**src/rtl/imem_loader_pkg.sv**
```systemverilog
// Shared constants for the instruction-memory loader: FSM encodings, stream
// format limits and the length-word validity check.
package imem_loader_pkg;

  localparam int unsigned WORD_W = 16;

  localparam logic [2:0] ST_LEN   = 3'd0;
  localparam logic [2:0] ST_DATA  = 3'd1;
  localparam logic [2:0] ST_CHECK = 3'd2;
  localparam logic [2:0] ST_DONE  = 3'd3;
  localparam logic [2:0] ST_ERR   = 3'd4;

  localparam logic [WORD_W-1:0] LEN_MIN = 16'd1;

  // A length is usable when it is non-zero and fits the memory without wrapping.
  function automatic logic len_ok(input logic [WORD_W-1:0] n, input int unsigned aw);
    logic [31:0] depth;
    depth = 32'd1 << aw;
    return (n >= LEN_MIN) && ({16'd0, n} <= depth);
  endfunction

endpackage

```
**src/rtl/imem_loader_if.sv**
```systemverilog
// Loader bus: upstream word stream, restart request, instruction-memory write
// port and the processor reset/status it drives.
interface imem_loader_if #(parameter int ADDR_W = 8);
  import imem_loader_pkg::*;

  logic              in_valid;
  logic [WORD_W-1:0] in_data;
  logic              in_ready;
  logic              load_req;
  logic              imem_we;
  logic [ADDR_W-1:0] imem_addr;
  logic [WORD_W-1:0] imem_wdata;
  logic              core_rst_n;
  logic              done;
  logic              error;
  logic [ADDR_W:0]   words_loaded;

  modport master (
    output in_valid, in_data, load_req,
    input  in_ready, imem_we, imem_addr, imem_wdata, core_rst_n, done, error, words_loaded
  );

  modport slave (
    input  in_valid, in_data, load_req,
    output in_ready, imem_we, imem_addr, imem_wdata, core_rst_n, done, error, words_loaded
  );

endinterface

```
**src/rtl/imem_ld_csum.sv**
```systemverilog
// Running 16-bit checksum of the data words; clear takes priority over add.
module imem_ld_csum
  import imem_loader_pkg::*;
(
  input  logic              clk,
  input  logic              rst,
  input  logic              i_clr,
  input  logic              i_add_en,
  input  logic [WORD_W-1:0] i_data,
  output logic [WORD_W-1:0] o_sum
);

  logic [WORD_W-1:0] r_sum;

  // Accumulate modulo 2^16.
  always_ff @(posedge clk) begin
    if (rst) begin
      r_sum <= 16'd0;
    end else if (i_clr) begin
      r_sum <= 16'd0;
    end else if (i_add_en) begin
      r_sum <= r_sum + i_data;
    end else begin
      r_sum <= r_sum;
    end
  end

  assign o_sum = r_sum;

endmodule

```
**src/rtl/imem_loader.sv**
```systemverilog
// Boot loader: takes a length/data/checksum word stream, writes the data into
// instruction memory and releases the processor reset only on a good image.
module imem_loader
  import imem_loader_pkg::*;
#(
  parameter int ADDR_W = 8
) (
  input  logic          clk,
  input  logic          rst,
  imem_loader_if.slave  bus
);

  logic [2:0]        r_state;
  logic [2:0]        w_next;
  logic [ADDR_W:0]   r_len;
  logic [ADDR_W:0]   r_cnt;
  logic              r_we;
  logic [ADDR_W-1:0] r_addr;
  logic [WORD_W-1:0] r_wdata;
  logic              r_done;
  logic              r_error;
  logic              r_core_rst_n;

  logic              w_accepting;
  logic              w_beat;
  logic              w_restart;
  logic              w_last;
  logic              w_len_ok;
  logic              w_csum_clr;
  logic              w_csum_add;
  logic [WORD_W-1:0] w_sum;

  assign w_accepting = (r_state == ST_LEN) || (r_state == ST_DATA) || (r_state == ST_CHECK);
  assign bus.in_ready = w_accepting && !rst;
  assign w_beat      = bus.in_valid && bus.in_ready;
  assign w_restart   = bus.load_req && ((r_state == ST_DONE) || (r_state == ST_ERR));
  assign w_last      = ((r_cnt + {{ADDR_W{1'b0}}, 1'b1}) == r_len);
  assign w_len_ok    = len_ok(bus.in_data, ADDR_W);
  assign w_csum_clr  = (r_state == ST_LEN) && w_beat && w_len_ok;
  assign w_csum_add  = (r_state == ST_DATA) && w_beat;

  imem_ld_csum u_csum (
    .clk      (clk),
    .rst      (rst),
    .i_clr    (w_csum_clr),
    .i_add_en (w_csum_add),
    .i_data   (bus.in_data),
    .o_sum    (w_sum)
  );

  // Next-state decode; the sum seen in CHECK already includes the last data word.
  always_comb begin
    w_next = r_state;
    case (r_state)
      ST_LEN: begin
        if (w_beat) w_next = w_len_ok ? ST_DATA : ST_ERR;
        else        w_next = r_state;
      end
      ST_DATA: begin
        if (w_beat && w_last) w_next = ST_CHECK;
        else                  w_next = r_state;
      end
      ST_CHECK: begin
        if (w_beat) w_next = (bus.in_data == w_sum) ? ST_DONE : ST_ERR;
        else        w_next = r_state;
      end
      ST_DONE, ST_ERR: begin
        if (bus.load_req) w_next = ST_LEN;
        else              w_next = r_state;
      end
      default: w_next = ST_ERR;
    endcase
  end

  // State, write port and status registers.
  always_ff @(posedge clk) begin
    if (rst) begin
      r_state      <= ST_LEN;
      r_len        <= {(ADDR_W+1){1'b0}};
      r_cnt        <= {(ADDR_W+1){1'b0}};
      r_we         <= 1'b0;
      r_addr       <= {ADDR_W{1'b0}};
      r_wdata      <= 16'd0;
      r_done       <= 1'b0;
      r_error      <= 1'b0;
      r_core_rst_n <= 1'b0;
    end else begin
      r_state      <= w_next;
      r_done       <= (w_next == ST_DONE);
      r_error      <= (w_next == ST_ERR);
      r_core_rst_n <= (w_next == ST_DONE);
      r_we         <= 1'b0;
      if (w_csum_clr) begin
        r_len <= bus.in_data[ADDR_W:0];
        r_cnt <= {(ADDR_W+1){1'b0}};
      end else if (w_csum_add) begin
        r_we    <= 1'b1;
        r_addr  <= r_cnt[ADDR_W-1:0];
        r_wdata <= bus.in_data;
        r_cnt   <= r_cnt + {{ADDR_W{1'b0}}, 1'b1};
      end else if (w_restart) begin
        r_cnt <= {(ADDR_W+1){1'b0}};
      end else begin
        r_cnt <= r_cnt;
      end
    end
  end

  assign bus.imem_we      = r_we;
  assign bus.imem_addr    = r_addr;
  assign bus.imem_wdata   = r_wdata;
  assign bus.done         = r_done;
  assign bus.error        = r_error;
  assign bus.core_rst_n   = r_core_rst_n;
  assign bus.words_loaded = r_cnt;

endmodule

```
**src/flat_wrapper.sv**
```systemverilog
// flat-port wrapper written by rule: the top's interface ports become plain ports
module imem_loader_flat import imem_loader_pkg::*;
#(
  parameter int ADDR_W = 8
)
  (clk, rst, bus_in_valid, bus_in_data, bus_load_req, bus_in_ready, bus_imem_we, bus_imem_addr, bus_imem_wdata, bus_core_rst_n, bus_done, bus_error, bus_words_loaded);
  imem_loader_if #(.ADDR_W(ADDR_W)) bus_i ();
  input  logic clk;
  input  logic rst;
  input wire logic [$bits(bus_i.in_valid)-1:0] bus_in_valid;
  input wire logic [$bits(bus_i.in_data)-1:0] bus_in_data;
  input wire logic [$bits(bus_i.load_req)-1:0] bus_load_req;
  output wire logic [$bits(bus_i.in_ready)-1:0] bus_in_ready;
  output wire logic [$bits(bus_i.imem_we)-1:0] bus_imem_we;
  output wire logic [$bits(bus_i.imem_addr)-1:0] bus_imem_addr;
  output wire logic [$bits(bus_i.imem_wdata)-1:0] bus_imem_wdata;
  output wire logic [$bits(bus_i.core_rst_n)-1:0] bus_core_rst_n;
  output wire logic [$bits(bus_i.done)-1:0] bus_done;
  output wire logic [$bits(bus_i.error)-1:0] bus_error;
  output wire logic [$bits(bus_i.words_loaded)-1:0] bus_words_loaded;
  assign bus_i.in_valid = bus_in_valid;
  assign bus_i.in_data = bus_in_data;
  assign bus_i.load_req = bus_load_req;
  assign bus_in_ready = bus_i.in_ready;
  assign bus_imem_we = bus_i.imem_we;
  assign bus_imem_addr = bus_i.imem_addr;
  assign bus_imem_wdata = bus_i.imem_wdata;
  assign bus_core_rst_n = bus_i.core_rst_n;
  assign bus_done = bus_i.done;
  assign bus_error = bus_i.error;
  assign bus_words_loaded = bus_i.words_loaded;
  imem_loader #(.ADDR_W(ADDR_W)) u_core (.clk(clk), .rst(rst), .bus(bus_i));
endmodule
```
**config.mk**
```make
export PLATFORM = ihp-sg13g2
export DESIGN_NAME = imem_loader_flat
export DESIGN_NICKNAME = d
export VERILOG_FILES = /design/src/rtl/imem_loader_pkg.sv /design/src/rtl/imem_loader_if.sv /design/src/rtl/imem_ld_csum.sv /design/src/rtl/imem_loader.sv /design/src/flat_wrapper.sv
export SDC_FILE = /design/constraint.sdc
export NUM_CORES = 1
export LEC_CHECK = 0
export ABC_AREA = 1
export BUFFER_PORTS_ARGS = -buffer_cell sg13g2_buf_2
export CORE_MARGIN = 25
export CORE_UTILIZATION = 45
export CTS_CLUSTER_DIAMETER = 200
export CTS_CLUSTER_SIZE = 4
export DETAILED_ROUTE_END_ITERATION = 7
export PLACE_DENSITY = 0.66
export SETUP_SLACK_MARGIN = 0.15
export SLEW_MARGIN = 10
export SYNTH_ARGS = -nofsm -noshare
export SYNTH_HDL_FRONTEND = slang
export SYNTH_HIERARCHICAL = 1
export SYNTH_SLANG_ARGS = --single-unit
export TNS_END_PERCENT = 10
```
**constraint.sdc**
```tcl
create_clock -name clk -period 4 [get_ports clk]
set_input_delay 0.4 -clock clk [delete_from_list [all_inputs] [get_ports clk]]
set_output_delay 0.4 -clock clk [all_outputs]
set_load 0.02 [all_outputs]
```
After elaboration in Yosys (flattened, before gate mapping)
Index checks and enable logic that the tools add are counted.

operators by class
  add/subtract/negate cells = 2
  order comparisons = 2
  equality and inequality tests = 8
  multiplexer cells = 10
  bitwise operators = 1
  reductions and logical operators = 17

operators by type and width
  cell                                                                    number
  3-bit 2-to-1 mux                                                        6
  9-bit 2-to-1 mux                                                        2
  16-bit adder                                                            1
  16-bit equality test                                                    1
  16-bit by 1-bit >= comparator with 1-bit output, second input constant  1
  16-bit by 9-bit <= comparator with 1-bit output, second input constant  1
  3-bit case mux with 4 select lines                                      1
  9-bit by 1-bit adder with 9-bit output, second input constant           1
  3-bit by 2-bit equality test with 1-bit output, second input constant   3
  9-bit equality test                                                     1
  1-bit logical AND                                                       8
  3-bit equality test, second input constant                              2
  2-bit OR reduction                                                      2
  3-bit by 1-bit equality test with 1-bit output, second input constant   1
  3-bit zero test                                                         1
  1-bit logical OR                                                        3
  2-bit AND reduction                                                     1
  2-bit nonzero test                                                      1
  1-bit zero test                                                         1
  1-bit 2-to-1 mux                                                        1
  1-bit NOT                                                               1

word-level totals
  register bits = 64
  input bits = 20
  output and inout port bits = 38
  word-level logic and storage cells = 49

Logic depth before layout (Yosys ltp)
Gate-level depths: netlist of run 1.

  word-level depth = 9
  mapped depth = 22
  gate-level depth less buffers = 22

Hierarchy
Netlist of run 1, hierarchy kept.

modules (own cells, without submodules)
  module        times used  cells an instance  area each (um^2)  sequential area each (um^2)
  imem_loader   1           317                4633.8            2302.5
  imem_ld_csum  1           165                2161.0            783.8

Worst setup path after synthesis of run 1
OpenSTA, ideal clock, no wires.

  path type = input-to-reg
  start point = input bus_in_data[0]
  end point = register u_core.u_csum.r_sum[14], in the netlist u_core/u_csum/o_sum[14]
  setup time = 125 ps
  arrival = 1596 ps
  data required time = 3875 ps
  slack = 2279 ps
  stages = 21
  buffers on the path = 0
  cells stage by stage = nand2_2 o21ai_1 nand2_1 nand2_2 nand2_2 nand2_2 nand2_2 nand2_2 nand2_2 nand3_1 nand3_1 nand2_2 nand2_2 nand2_2 nand2_2 nand2_2 nand3_1 nand2_2 nand3_1 nand2_2 a21oi_2

between the ends
  longest elaborated chain between the ends = 4
  elaborated cells between the ends (all ways) = 6
  classes of those cells = add/sub (1); order compare (2); reduce/logical (3)

RTL lines
  item                                                                                                                RTL line               source
  from (decl)                                                                                                         flat_wrapper.sv:11     input wire logic [$bits(bus_i.in_data)-1:0] bus_in_data;
  16-bit by 1-bit >= comparator with 1-bit output or 16-bit by 9-bit <= comparator with 1-bit output (tied branches)  imem_loader_pkg.sv:19  return (n >= LEN_MIN) && ({16'd0, n} <= depth);
  1-bit logical AND                                                                                                   imem_loader_pkg.sv:19
  1-bit logical AND                                                                                                   imem_loader.sv:39      assign w_csum_clr = (r_state == ST_LEN) && w_beat && w_len_ok;
  2-bit OR reduction (no source line)                                                                                 -
  to (signal assigned)                                                                                                imem_ld_csum.sv:22     r_sum <= r_sum + i_data;
  to (signal assigned)                                                                                                imem_ld_csum.sv:24     r_sum <= r_sum;
  to (decl)                                                                                                           imem_ld_csum.sv:13     logic [WORD_W-1:0] r_sum;

Parallel ways exist; a longest one is shown, timed or not.
A chain may end at the register's enable or synchronous reset.

Worst setup path after layout of run 1
  start point = register u_core.r_state[2]
  end point = register u_core.u_csum.r_sum[10], in the netlist u_core/u_csum/o_sum[10]

between the ends
  longest elaborated chain between the ends = 8
  elaborated cells between the ends (all ways) = 11
  classes of those cells = eq/ne (2); reduce/logical (9)

RTL lines
  item                                                                               RTL line                                                 source
  from (decl)                                                                        imem_loader.sv:13                                        logic [2:0] r_state;
  from (signal assigned)                                                             imem_loader.sv:88                                        r_state <= w_next;
  3-bit by 1-bit equality test with 1-bit output or 3-bit zero test (tied branches)  imem_loader.sv:33, imem_loader.sv:40, imem_loader.sv:39
  1-bit logical OR (2 in a row)                                                      imem_loader.sv:33                                        assign w_accepting = (r_state == ST_LEN) || (r_state == ST_DATA) || (r_state == ST_CHECK);
  1-bit logical AND                                                                  imem_loader.sv:34                                        assign bus.in_ready = w_accepting && !rst;
  1-bit logical AND                                                                  imem_loader.sv:35                                        assign w_beat = bus.in_valid && bus.in_ready;
  1-bit logical AND (2 in a row)                                                     imem_loader.sv:39
  2-bit OR reduction (no source line)                                                -

Parallel ways exist; a longest one is shown, timed or not.

==> summary.md, run 1 <==
| Metric | Value |
|---|---|
| Status | `finished, violations left` |
| Failing checks | `max-fanout violations` |
| Max-fanout violation count | `1` |
| Clk sinks | `63` |
| Die area | `0.0299 sq mm` |
| Root buffer cell | `buf_4` |
| Area grow syn2layout | `20.1%` |
| Achievable clock frequency | `0.528 GHz` |
| Max-slew headroom | `84.5%` |
| Post-route minimum period | `1.89 ns` |
| Unrepaired setup endpoints after global routing | `no` |
| # Taps | `0` |
| Final setup vio count | `0` |
| Hold Fails Final Rpt | `0` |
| Metal4 GRT Util | `0.0293%` |
| WL/cell | `22.0 um` |
| Initial antenna violation count | `0` |
| Min-Delay Path Class | `in2reg` |
| Ys flop type | `dfrbpq_1` |
| Crit share post-route | `47.4%` |
| Inserted Diodes | `0` |
| Post-synth cell types | `30` |
| Crit path from | `u_core/r_state[2]` |
| Yosys reg bits | `63` |
| Core Region | `0.0148 sq mm` |
| Mapped Cells | `482` |
| CP Data Required Time | `4.20 ns` |
| First-pass GRT wire length | `21800 um` |
| CTS buffer count | `17` |
| Busiest layer in global routing | `Metal2` |
| Metal2 Usage GRT | `16.1%` |
| Slew Limit Fails | `0` |
| Worst-path clk slew | `0.03 ns` |
| CTS tree | `built` |
| R2R depth | `11` |
| Worst setup SP type | `flip-flop` |
| Worst-Margin Slew | `0.390 ns` |
| Postcts setup bufs | `0` |
| Vias | `3448` |
| Routed Wire Length | `13700 um` |
| Post-route DRC | `0` |
| Synth Cell Area | `0.00679 sq mm` |
| Syn Area/Cell | `14.1 sq um` |
| All-layer global routing usage | `6.32%` |
| Largest net degree at the start of global routing | `17` |
| Final Util | `55.1%` |
| Die width | `173 um` |
| Worst Skew | `0.00282 ns` |
| Worst skew pair latency | `0.33 ns` |
| R2r startpoint | `u_core/r_state[2]` |
| Antenna viol nets, final | `0` |
| Crit path kind | `reg2reg` |
| Final #Nets | `645` |
| Hold path depth | `2` |
| Vias in the first global route | `3488` |
| Crit path DAT | `2.09 ns` |
| Worst Hold Path EP | `u_core/r_state[2]` |
| Final Wtd Congestion | `0.487` |
| Most common cell after layout, fill and taps aside | `nand2_1` |
| Die height | `173 um` |
| Clock Tree Buf Depth | `2` |
| Yosys Warn Count | `5` |
| Post-CTS Resized | `0` |
| VDD IR max | `2190 uV` |
| Metal3 Use GR | `9.87%` |
| Hold path start | `rst` |
| Lkg Pwr | `449 nW` |
| Site Rows | `32` |
| Detailed-route vias per instance | `5.53` |
| Share of cells above drive strength 1 | `17.1%` |
| Pwr dens | `170 mW/mm^2` |
| Max cap viols | `0` |
| Starting Density | `45.9%` |
| Internal reg-to-reg setup slack | `2.11 ns` |
| H-Tree Depth | `4` |
| R2r endpoint | `u_core/u_csum/o_sum[10]` |
| Register area share after synthesis | `45.4%` |
| Hold_buf cts | `0` |
| Setup TNS | `0 ns` |
| DP HPWL | `11100 um` |
| PortBufs | `57` |
| Crit-path max FO | `8` |
| Most frequent cells in the layout | `73 x nand2_1, 63 x a21oi_1, 63 x dfrbpq_1, 63 x tiehi, 59 x inv_1` |
| 1st-pass router iterations | `4` |
| GRT Residual Overflow | `0` |
| Crit end category | `flip-flop` |
| I/O pins | `58` |
| DRT iter0 DRCs | `174` |
==> cells by family (layout without fill, tap and decap cells) <==
logic type                after synthesis  after routing  synth area share [%]
AOI/OAI and AO/OA                     121            121                  16.5
xor gates and xnor gates               34             34                  7.26
buffers and inverters                  76            157                  7.10
DFF                                    63             63                  45.4
other                                   2             63                 0.214
and+or+nand+nor                       186            186                  23.5
==> sequential cells by signal, indices dropped and copies added (netlist names) <==
register,count
u_core/r_state,3
u_core/bus.imem_wdata,16
u_core/bus.imem_we,1
u_core/bus.core_rst_n,1
u_core/bus.imem_addr,8
u_core/u_csum/o_sum,16
u_core/r_len,9
u_core/bus.words_loaded,9
==> how the worst max path moves through the flow <==
stage,to,slack (ns),cells after the start
after floorplan,u_core/u_csum/o_sum[14],2.28,21
after global placement,u_core/u_csum/o_sum[4],2.02,12
after detailed placement,u_core/u_csum/o_sum[10],1.89,12
after CTS,u_core/u_csum/o_sum[10],2.14,11
after global routing,u_core/u_csum/o_sum[5],1.88,11
final,u_core/u_csum/o_sum[10],2.11,11
==> synth_stat cells (2+ instances only) <==
cell	count	area share (%)
a21oi_1	63	8.4
a21oi_2	2	0.43
a22oi_1	5	0.80
and3_1	3	0.56
buf_1	13	1.4
buf_2	2	0.27
buf_8	2	0.69
dfrbpq_1	63	45
inv_1	58	4.6
nand2_1	73	7.8
nand2_2	23	3.7
nand2b_1	10	1.3
nand3_1	27	3.6
nand4_1	5	0.80
nor2_1	27	2.9
nor2_2	2	0.32
nor3_1	3	0.40
nor4_1	4	0.64
o21ai_1	50	6.7
or2_1	2	0.27
or2_2	3	0.48
tiehi	2	0.21
xnor2_1	21	4.5
xor2_1	13	2.8
==> layout make-up <==
type / count / area (sq um)
fillers: 864 / 6650
flip-flops and latches: 63 / 3090
tie cells: 63 / 457
repair buffers: 80 / 684
clock buffers: 17 / 392
multi-input cells: 341 / 3210
inverters: 59 / 323
clock inverters: 1 / 5.44
==> worst max-delay path, cell delays in order (launching register included) <==
cell      delay, ns
dfrbpq_1       0.23
nor2_1         0.11
nand3_1        0.17
inv_1          0.13
nand2_2        0.10
inv_2          0.10
buf_1          0.18
buf_1          0.19
buf_1          0.18
buf_1          0.19
o21ai_1        0.10
a21oi_1        0.08
==> through the flow <==
step                hold WS [ns]  area (sq um)  setup WS (ns)  power (mW)  instances
floorplan                  0.280          7240           2.28       0.897        543
global placement           0.275          7760           2.02       0.920        606
detailed placement         0.278          7760           1.89       0.921        606
CTS                        0.237          8160           2.14        1.40        624
global route               0.229          8160           1.88        1.43        624
finish                     0.248          8160           2.11        1.39        624
==> power breakdown <==
group          internal (mW)  switching (mW)  total, mW
Combinational         0.0185          0.0404     0.0590
Sequential             0.853        0.000889      0.854
Clock                  0.301           0.176      0.477
==> routing by layer <==
metal	vias to the layer above	routed length [um]
Metal1	1843	-
Metal2	1531	7450
Metal3	71	5890
Metal4	3	386
Metal5	-	11
(Power assumes the default switching activity.)
==> run 2: changes to the inputs <==
--- a/config.mk
+++ b/config.mk
@@ -12,7 +12,7 @@
 export CTS_CLUSTER_DIAMETER = 200
 export CTS_CLUSTER_SIZE = 4
 export DETAILED_ROUTE_END_ITERATION = 7
-export PLACE_DENSITY = 0.66
+export PLACE_DENSITY = 0.69
 export SETUP_SLACK_MARGIN = 0.15
 export SLEW_MARGIN = 10
 export SYNTH_ARGS = -nofsm -noshare
==> constraint.sdc (replaced) <==
create_clock -name clk -period 1.6 [get_ports clk]
set_input_delay 0.16 -clock clk [delete_from_list [all_inputs] [get_ports clk]]
set_output_delay 0.16 -clock clk [all_outputs]
set_load 0.02 [all_outputs]
==> run 2 against run 1 <==
Critical path depth rose by 8. Die area did not move. Largest cell class unchanged. Sequential power rose by 150%. Routed wire length rose by 8.0%. Final cell count rose by 11%. Largest power group unchanged. Combinational power rose to 2.7 times the previous value. Critical endpoint is now u_core/u_csum/o_sum[3]. Worst hold slack got worse by 0.18 ns. Sequential share of layout area fell by 2.6 points. Clock skew rose by 0.0036 ns. The run ends with max-fanout violations, negative setup slack unresolved.
==> summary.md, run 2 (synthesis results as in run 1) <==
| Metric | Value |
|---|---|
| Placed cell areas | `0.00804 sq mm (+3.6%)` |
| H-Tree Depth | `4 (unchanged)` |
| First-pass GRT wire length | `23500 um (+7.8%)` |
| Vias in the first global route | `3677 (+5.4%)` |
| Worst setup SP type | `flip-flop` |
| Crit path kind | `reg2reg` |
| Root buffer cell | `buf_4` |
| R2r endpoint | `u_core/u_csum/o_sum[3]` |
| Largest net degree at the start of global routing | `17 (unchanged)` |
| CP Data Required Time | `1.81 ns (-2.39 ns)` |
| Hold Fails Final Rpt | `0 (unchanged)` |
| Slowest-stage cell, CP | `dfrbpq_2` |
| Worst Slack Setup Final | `-0.0429 ns (-2.15 ns)` |
| Area grow syn2layout | `29.3%` |
| Hold path start | `bus_in_data[15]` |
| GRT Residual Overflow | `0 (unchanged)` |
| Final Util | `59.4% (+4.2 points)` |
| Slew Limit Fails | `0 (unchanged)` |
| DP HPWL | `11400 um (+2.5%)` |
| Worst Hold Path EP | `u_core/bus.imem_wdata[15]` |
| Max cap viols | `0 (unchanged)` |
| CTS buffer count | `17 (unchanged)` |
| Clock Tree Buf Depth | `2 (unchanged)` |
| Post-route DRC | `0 (unchanged)` |
| Die width | `173 um (unchanged)` |
| Final Instance Area | `0.00879 sq mm (+7.7%)` |
| Worst skew pair latency | `0.34 ns (about the same)` |
| DRT iter0 DRCs | `244 (+40%)` |
| Share of cells above drive strength 1 | `20.1% (+2.9 points)` |
| Core Region | `0.0148 sq mm (unchanged)` |
| Worst Skew | `0.00640 ns (+0.00358 ns)` |
| Final Wtd Congestion | `0.496 (+1.8%)` |
| Min-Delay Path Class | `in2reg` |
| Hold path depth | `3 (+1)` |
| Vias | `3752 (+8.8%)` |
| Failing checks | `max-fanout violations, negative setup slack` |
| Detailed-route vias per instance | `5.41 (-2.0%)` |
| Max-fanout violation count | `1 (unchanged)` |
| Site Rows | `32 (unchanged)` |
| 1st-pass router iterations | `5 (+1)` |
| I/O pins | `58 (unchanged)` |
| Status | `finished, violations left` |
| CTS tree | `built` |
| Crit-path max FO | `4 (-4)` |
| Internal reg-to-reg setup slack | `-0.04 ns (-2.15 ns)` |
| Crit share post-route | `103% (+55 points)` |
| Routed Wire Length | `14800 um (+8.0%)` |
| Critical path cell sequence | `nor2_2, o21ai_1, nand2_1, nand2_2, buf_1, buf_1, buf_1, buf_2, buf_2, buf_2, buf_1, buf_2, buf_2, buf_2, buf_2, buf_1, buf_1, xnor2_1, a21oi_1` |
| Inserted Diodes | `0 (unchanged)` |
| Final setup vio count | `1 (+1)` |
| Die area | `0.0299 sq mm (unchanged)` |
| Worst-path clk slew | `0.04 ns (about the same)` |
| R2R depth | `19 (+8)` |
| Pre-CTS setup slack | `-0.0135 ns (-1.90 ns)` |
| VDD IR max | `12300 uV (+460%)` |
| Final Non-Filler Cells | `693 (+11%)` |
| Crit path DAT | `1.86 ns (-0.23 ns)` |
| # Taps | `0 (unchanged)` |
| Filler cells | `836 (-3.2%)` |
| CP peak stage delay | `0.20 ns (-0.03 ns)` |
| Crit path top cell by count | `buf_2` |
| Placed Instances | `635 (+4.8%)` |
| Unrepaired setup endpoints after global routing | `yes` |
| Initial antenna violation count | `0 (unchanged)` |
| Clk sinks | `63 (unchanged)` |
| Final #Nets | `700 (+8.5%)` |
| Max-slew headroom | `89.6% (+5.1 points)` |
| Buf/Inv on CP | `13 (+7)` |
| Worst-Margin Slew | `0.261 ns (-0.129 ns)` |
| PortBufs | `57 (unchanged)` |
| Antenna viol nets, final | `0 (unchanged)` |
| Most frequent cells in the layout | `72 x buf_1, 72 x buf_2, 67 x nand2_1` |
| WL/cell | `21.4 um (-2.8%)` |
| Largest delay share family, worst path | `buffers and inverters` |
| Achievable clock frequency | `0.609 GHz (+15%)` |
| Starting Density | `45.9% (unchanged)` |
| Multi-input logic area | `0.00324 sq mm (+0.85%)` |
| R2r startpoint | `u_core/u_csum/o_sum[1]` |
| All-layer global routing usage | `6.81% (+0.49 points)` |
| Lkg Pwr | `418 nW (-6.9%)` |
| Pwr dens | `414 mW/mm^2 (+140%)` |
| Post-route minimum period | `1.64 ns (-0.251 ns)` |
| Crit end category | `flip-flop` |
| Die height | `173 um (unchanged)` |
| Register area | `0.00309 sq mm (+0.18%)` |
## run 2: cell count changes in the layout (fill, tap and decap cells not counted)
cell and change:
a21oi_1 -1, a21oi_2 +1, buf_1 +49, buf_2 +15, buf_4 +2, buf_8 +3, dfrbpq_1 -3, dfrbpq_2 +3
inv_1 -2, inv_2 +2, nand2_1 -6, nand2_2 +6
## run 2: final cells by class
class | count | area share (%)
clock inverters | 1 | 0.0619
tie cells | 63 | 5.20
clock buffers | 31 | 5.62
multi-input cells | 341 | 36.9
repair buffers | 135 | 13.4
inverters | 59 | 3.72
flip-flops and latches | 63 | 35.2
## run 2: layer usage
| layer | vias to the layer above | GRT usage [%] | wire (um) |
|---|---|---|---|
| Metal1 | 1975 | - | - |
| Metal2 | 1662 | 18.0 | 8200 |
| Metal3 | 109 | 10.1 | 6070 |
| Metal4 | 6 | 0.0586 | 535 |
| Metal5 | - | 0 | 24 |
## run 2: report_power, final
group / internal [mW] / total [mW] / switching, mW
sequential: 2.13 / 2.13 / 0.00158
combinational: 0.0547 / 0.162 / 0.107
clock: 0.853 / 1.34 / 0.487
## run 2: timing repair
action,CTS,global route
setup buffers,24,2
endpoints found under the setup margin,5,50
resized for setup,0,23
hold buffers,0,0
pin swaps,3,5
## run 2: tightest hold or removal path, delay by kind of cell
kind,cells,cell delay (ns)
AOI/OAI and AO/OA,2,0.13
buffers and inverters,1,0.08
## run 2: how the worst max path moves through the flow
| stage | startpoint | to | slack [ns] | cells after the start |
|---|---|---|---|---|
| final | u_core/u_csum/o_sum[1] | u_core/u_csum/o_sum[3] | -0.04 | 19 |
| after global placement | bus_in_data[0] | u_core/u_csum/o_sum[14] | 0.02 | 22 |
| after CTS | u_core/u_csum/o_sum[0] | u_core/u_csum/o_sum[14] | 0.04 | 22 |
| after floorplan | u_core/u_csum/o_sum[0] | u_core/u_csum/o_sum[14] | 0.1 | 21 |
| after global routing | u_core/u_csum/o_sum[0] | u_core/u_csum/o_sum[3] | -0.12 | 19 |
| after detailed placement | bus_in_data[1] | u_core/u_csum/o_sum[14] | -0.01 | 22 |
## run 2: metrics by stage
| step | setup TNS, ns | hold slack, ns | total power, mW |
|---|---|---|---|
| 2_1_floorplan | 0 | 0.213 | 2.24 |
| 3_3_place_gp | 0 | 0.275 | 2.31 |
| 3_5_place_dp | -0.0171 | 0.279 | 2.31 |
| 4_1_cts | 0 | 0.0478 | 3.66 |
| 5_1_grt | -0.341 | 0.0503 | 3.76 |
| 6_report | -0.0429 | 0.0695 | 3.64 |
==> run 3: changes to the inputs <==
--- a/config.mk
+++ b/config.mk
@@ -8,11 +8,12 @@
 export ABC_AREA = 1
 export BUFFER_PORTS_ARGS = -buffer_cell sg13g2_buf_2
 export CORE_MARGIN = 25
-export CORE_UTILIZATION = 45
+export CORE_UTILIZATION = 52
 export CTS_CLUSTER_DIAMETER = 200
 export CTS_CLUSTER_SIZE = 4
 export DETAILED_ROUTE_END_ITERATION = 7
-export PLACE_DENSITY = 0.69
+export GPL_ROUTABILITY_DRIVEN = 0
+export PLACE_DENSITY = 0.78
 export SETUP_SLACK_MARGIN = 0.15
 export SLEW_MARGIN = 10
 export SYNTH_ARGS = -nofsm -noshare
==> run 3 against run 2 <==
The run still ends with max-fanout violations, negative setup slack unresolved. Die area decreased by 9.7%. Clock power about the same. First-iteration DRC count increased by 8.6%. Setup slack improved by 0.016 ns. Worst hold slack improved by 0.014 ns. Via count increased by 0.83%. Critical endpoint unchanged.
==> summary.md, run 3 (synthesis results as in run 1) <==
| Metric | Value |
|---|---|
| Achievable clock frequency | `0.615 GHz (+0.97%)` |
| Largest delay share family, worst path | `buffers and inverters` |
| Initial antenna violation count | `0 (unchanged)` |
| H-Tree Depth | `4 (unchanged)` |
| Sw power | `588 uW (-1.3%)` |
| Part of the power in registers | `59.0% (+0.3 points)` |
| Die area | `0.0270 sq mm (-9.7%)` |
| Vias in the first global route | `3760 (+2.3%)` |
| WL/cell | `21.4 um (+0.16%)` |
| Max-slew headroom | `89.0% (-0.59 points)` |
| Area grow syn2layout | `29.4% (about the same)` |
| Slowest-stage cell, CP | `dfrbpq_2` |
| CTS tree | `built` |
| Unrepaired setup endpoints after global routing | `yes` |
| Slew Limit Fails | `0 (unchanged)` |
| Clock share of power | `36.5% (-0.4 points)` |
| DRT iter0 DRCs | `265 (+8.6%)` |
| PortBufs | `57 (unchanged)` |
| First-pass GRT wire length | `23600 um (+0.15%)` |
| Crit share post-route | `102% (-0.99 points)` |
| Inserted Diodes | `0 (unchanged)` |
| Detailed-route vias per instance | `5.44 (+0.54%)` |
| Share of cells above drive strength 1 | `21.0% (+0.95 points)` |
| Max-fanout violation count | `1 (unchanged)` |
| Worst Skew | `0.00424 ns (-0.00217 ns)` |
| Worst-Margin Slew | `0.276 ns (+0.0148 ns)` |
| Core Region | `0.0125 sq mm (-16%)` |
| GRT Residual Overflow | `0 (unchanged)` |
| Crit path DAT | `1.84 ns (-0.02 ns)` |
| All-layer global routing usage | `7.70% (+0.89 points)` |
| Die width | `164 um (-5.0%)` |
| Buf/Inv on CP | `13 (unchanged)` |
| Site Rows | `29 (-9.4%)` |
| I/O pins | `58 (unchanged)` |
| Routed Wire Length | `14900 um (+0.45%)` |
| Lkg Pwr | `276 nW (-34%)` |
| Most frequent cells in the layout | `77 x buf_1, 72 x buf_2, 64 x nand2_1` |
| Status | `finished, violations left` |
| Most common cell after layout, fill and taps aside | `buf_1` |
| Min-Delay Path Class | `in2reg` |
| Vias | `3783 (+0.83%)` |
| Failing checks | `max-fanout violations, negative setup slack` |
| 1st-pass router iterations | `5 (unchanged)` |
| Post-route minimum period | `1.63 ns (-0.0158 ns)` |
| Starting Density | `54.5% (+8.6 points)` |
| Clock Tree Buf Depth | `2 (unchanged)` |
| Final #Nets | `703 (+0.43%)` |
| Comb pwr share | `4.5% (about the same)` |
| Worst skew pair latency | `0.33 ns (about the same)` |
| Max cap viols | `0 (unchanged)` |
| Root buffer cell | `buf_4` |
| CTS buffer count | `17 (unchanged)` |
| Setup TNS | `-0.0271 ns (+0.0158 ns)` |
| Largest net degree at the start of global routing | `17 (unchanged)` |
| Placed cell areas | `0.00799 sq mm (-0.59%)` |
| Switching share of power | `16.2% (-0.13 points)` |
| Crit path top cell by count | `buf_1` |
| Worst Slack Setup Final | `-0.0271 ns (+0.0158 ns)` |
| Post-route DRC | `0 (unchanged)` |
| Final Instance Area | `0.00879 sq mm (about the same)` |
| Pwr dens | `412 mW/mm^2 (-0.53%)` |
| Hold Fails Final Rpt | `0 (unchanged)` |
| Int Power | `3.03 mW (-0.30%)` |
| Filler cells | `621 (-26%)` |
| VDD IR max | `4720 uV (-62%)` |
| Clk sinks | `63 (unchanged)` |
| DP HPWL | `11300 um (-0.88%)` |
| # Taps | `0 (unchanged)` |
| Antenna viol nets, final | `0 (unchanged)` |
| Crit-path max FO | `2 (-2)` |
| Worst-path clk slew | `0.03 ns (about the same)` |
| Worst setup SP type | `flip-flop` |
| Critical path cell sequence | `nand2_2, o21ai_1, nand2_1, nand2_2, buf_1, buf_1, buf_1, buf_1, buf_1, buf_1, buf_1, buf_1, buf_1, buf_1, buf_2, buf_1, buf_1, xnor2_1, a21oi_2` |
| Worst hold margin | `0.0837 ns (+0.0141 ns)` |
| Die height | `164 um (-5.0%)` |
| Crit path kind | `reg2reg` |
| Crit end category | `flip-flop` |
| Final setup vio count | `1 (unchanged)` |
| CP Data Required Time | `1.81 ns (about the same)` |
| CP peak stage delay | `0.19 ns (about the same)` |
## run 3: changes by cell type in the layout (fill, tap and decap cells not counted), moves of 3 or more
cell,change
buf_8,-3
nand2_2,+3
nand2_1,-3
buf_1,+5
## run 3: metrics by stage
step	utilization, %	std cells	total power [mW]	setup WS, ns
after floorplan	-	543	2.24	0.0964
after global placement	64.1	634	2.30	-0.00410
after detailed placement	64.1	634	2.31	-0.0471
after CTS	69.6	692	3.63	0.0320
after global routing	70.5	695	3.74	-0.178
final	70.5	695	3.62	-0.0271
## run 3: cell type report
cell class	count	area [sq um]	share of cell area [%]
Inverter	59	327	3.71
Timing Repair Buffer	138	1150	13.0
Sequential cell	63	3100	35.2
Tie cell	63	457	5.20
Multi-Input combinational cell	341	3270	37.2
Clock inverter	1	5.44	0.0619
Clock buffer	30	486	5.53
## run 3: power groups by stage
| stage | clock, mW | sequential, mW | combinational (mW) |
|---|---|---|---|
| after floorplan | 0 | 2.16 | 0.0852 |
| after global placement | 0 | 2.16 | 0.148 |
| after detailed placement | 0 | 2.16 | 0.151 |
| after CTS | 1.34 | 2.13 | 0.152 |
| after global routing | 1.43 | 2.13 | 0.178 |
| final | 1.32 | 2.14 | 0.161 |
## run 3: per-layer routing
layer,track usage (%),wire (um)
Metal2,20.8,8380
Metal4,0.0509,651
Metal3,11.1,5850
Metal5,0,12
## run 3: repair_timing
item                                   in CTS  in global routing
pin swaps                                   4                 15
hold buffers                                0                  0
gates resized for setup                     0                 28
endpoints found under the hold margin       0                  0
setup endpoints to repair                   4                 46
setup buffers                              27                  3
## run 3: worst paths after layout
check | startpoint | slack (ns) | cells past startpoint | end
worst min register to register | u_core/bus.imem_wdata[11] | 0.29 | 2 | u_core/bus.imem_wdata[11]
worst min-delay path | bus_in_data[15] | 0.08 | 3 | u_core/bus.imem_wdata[15]
worst max-delay path | u_core/u_csum/o_sum[0] | -0.03 | 19 | u_core/u_csum/o_sum[3]
worst max register to register | u_core/u_csum/o_sum[0] | -0.03 | 19 | u_core/u_csum/o_sum[3]
## run 3: tightest hold or removal path, stage by stage
cell and delay (ns):
buf_2 0.08, o21ai_1 0.10, a21oi_1 0.04
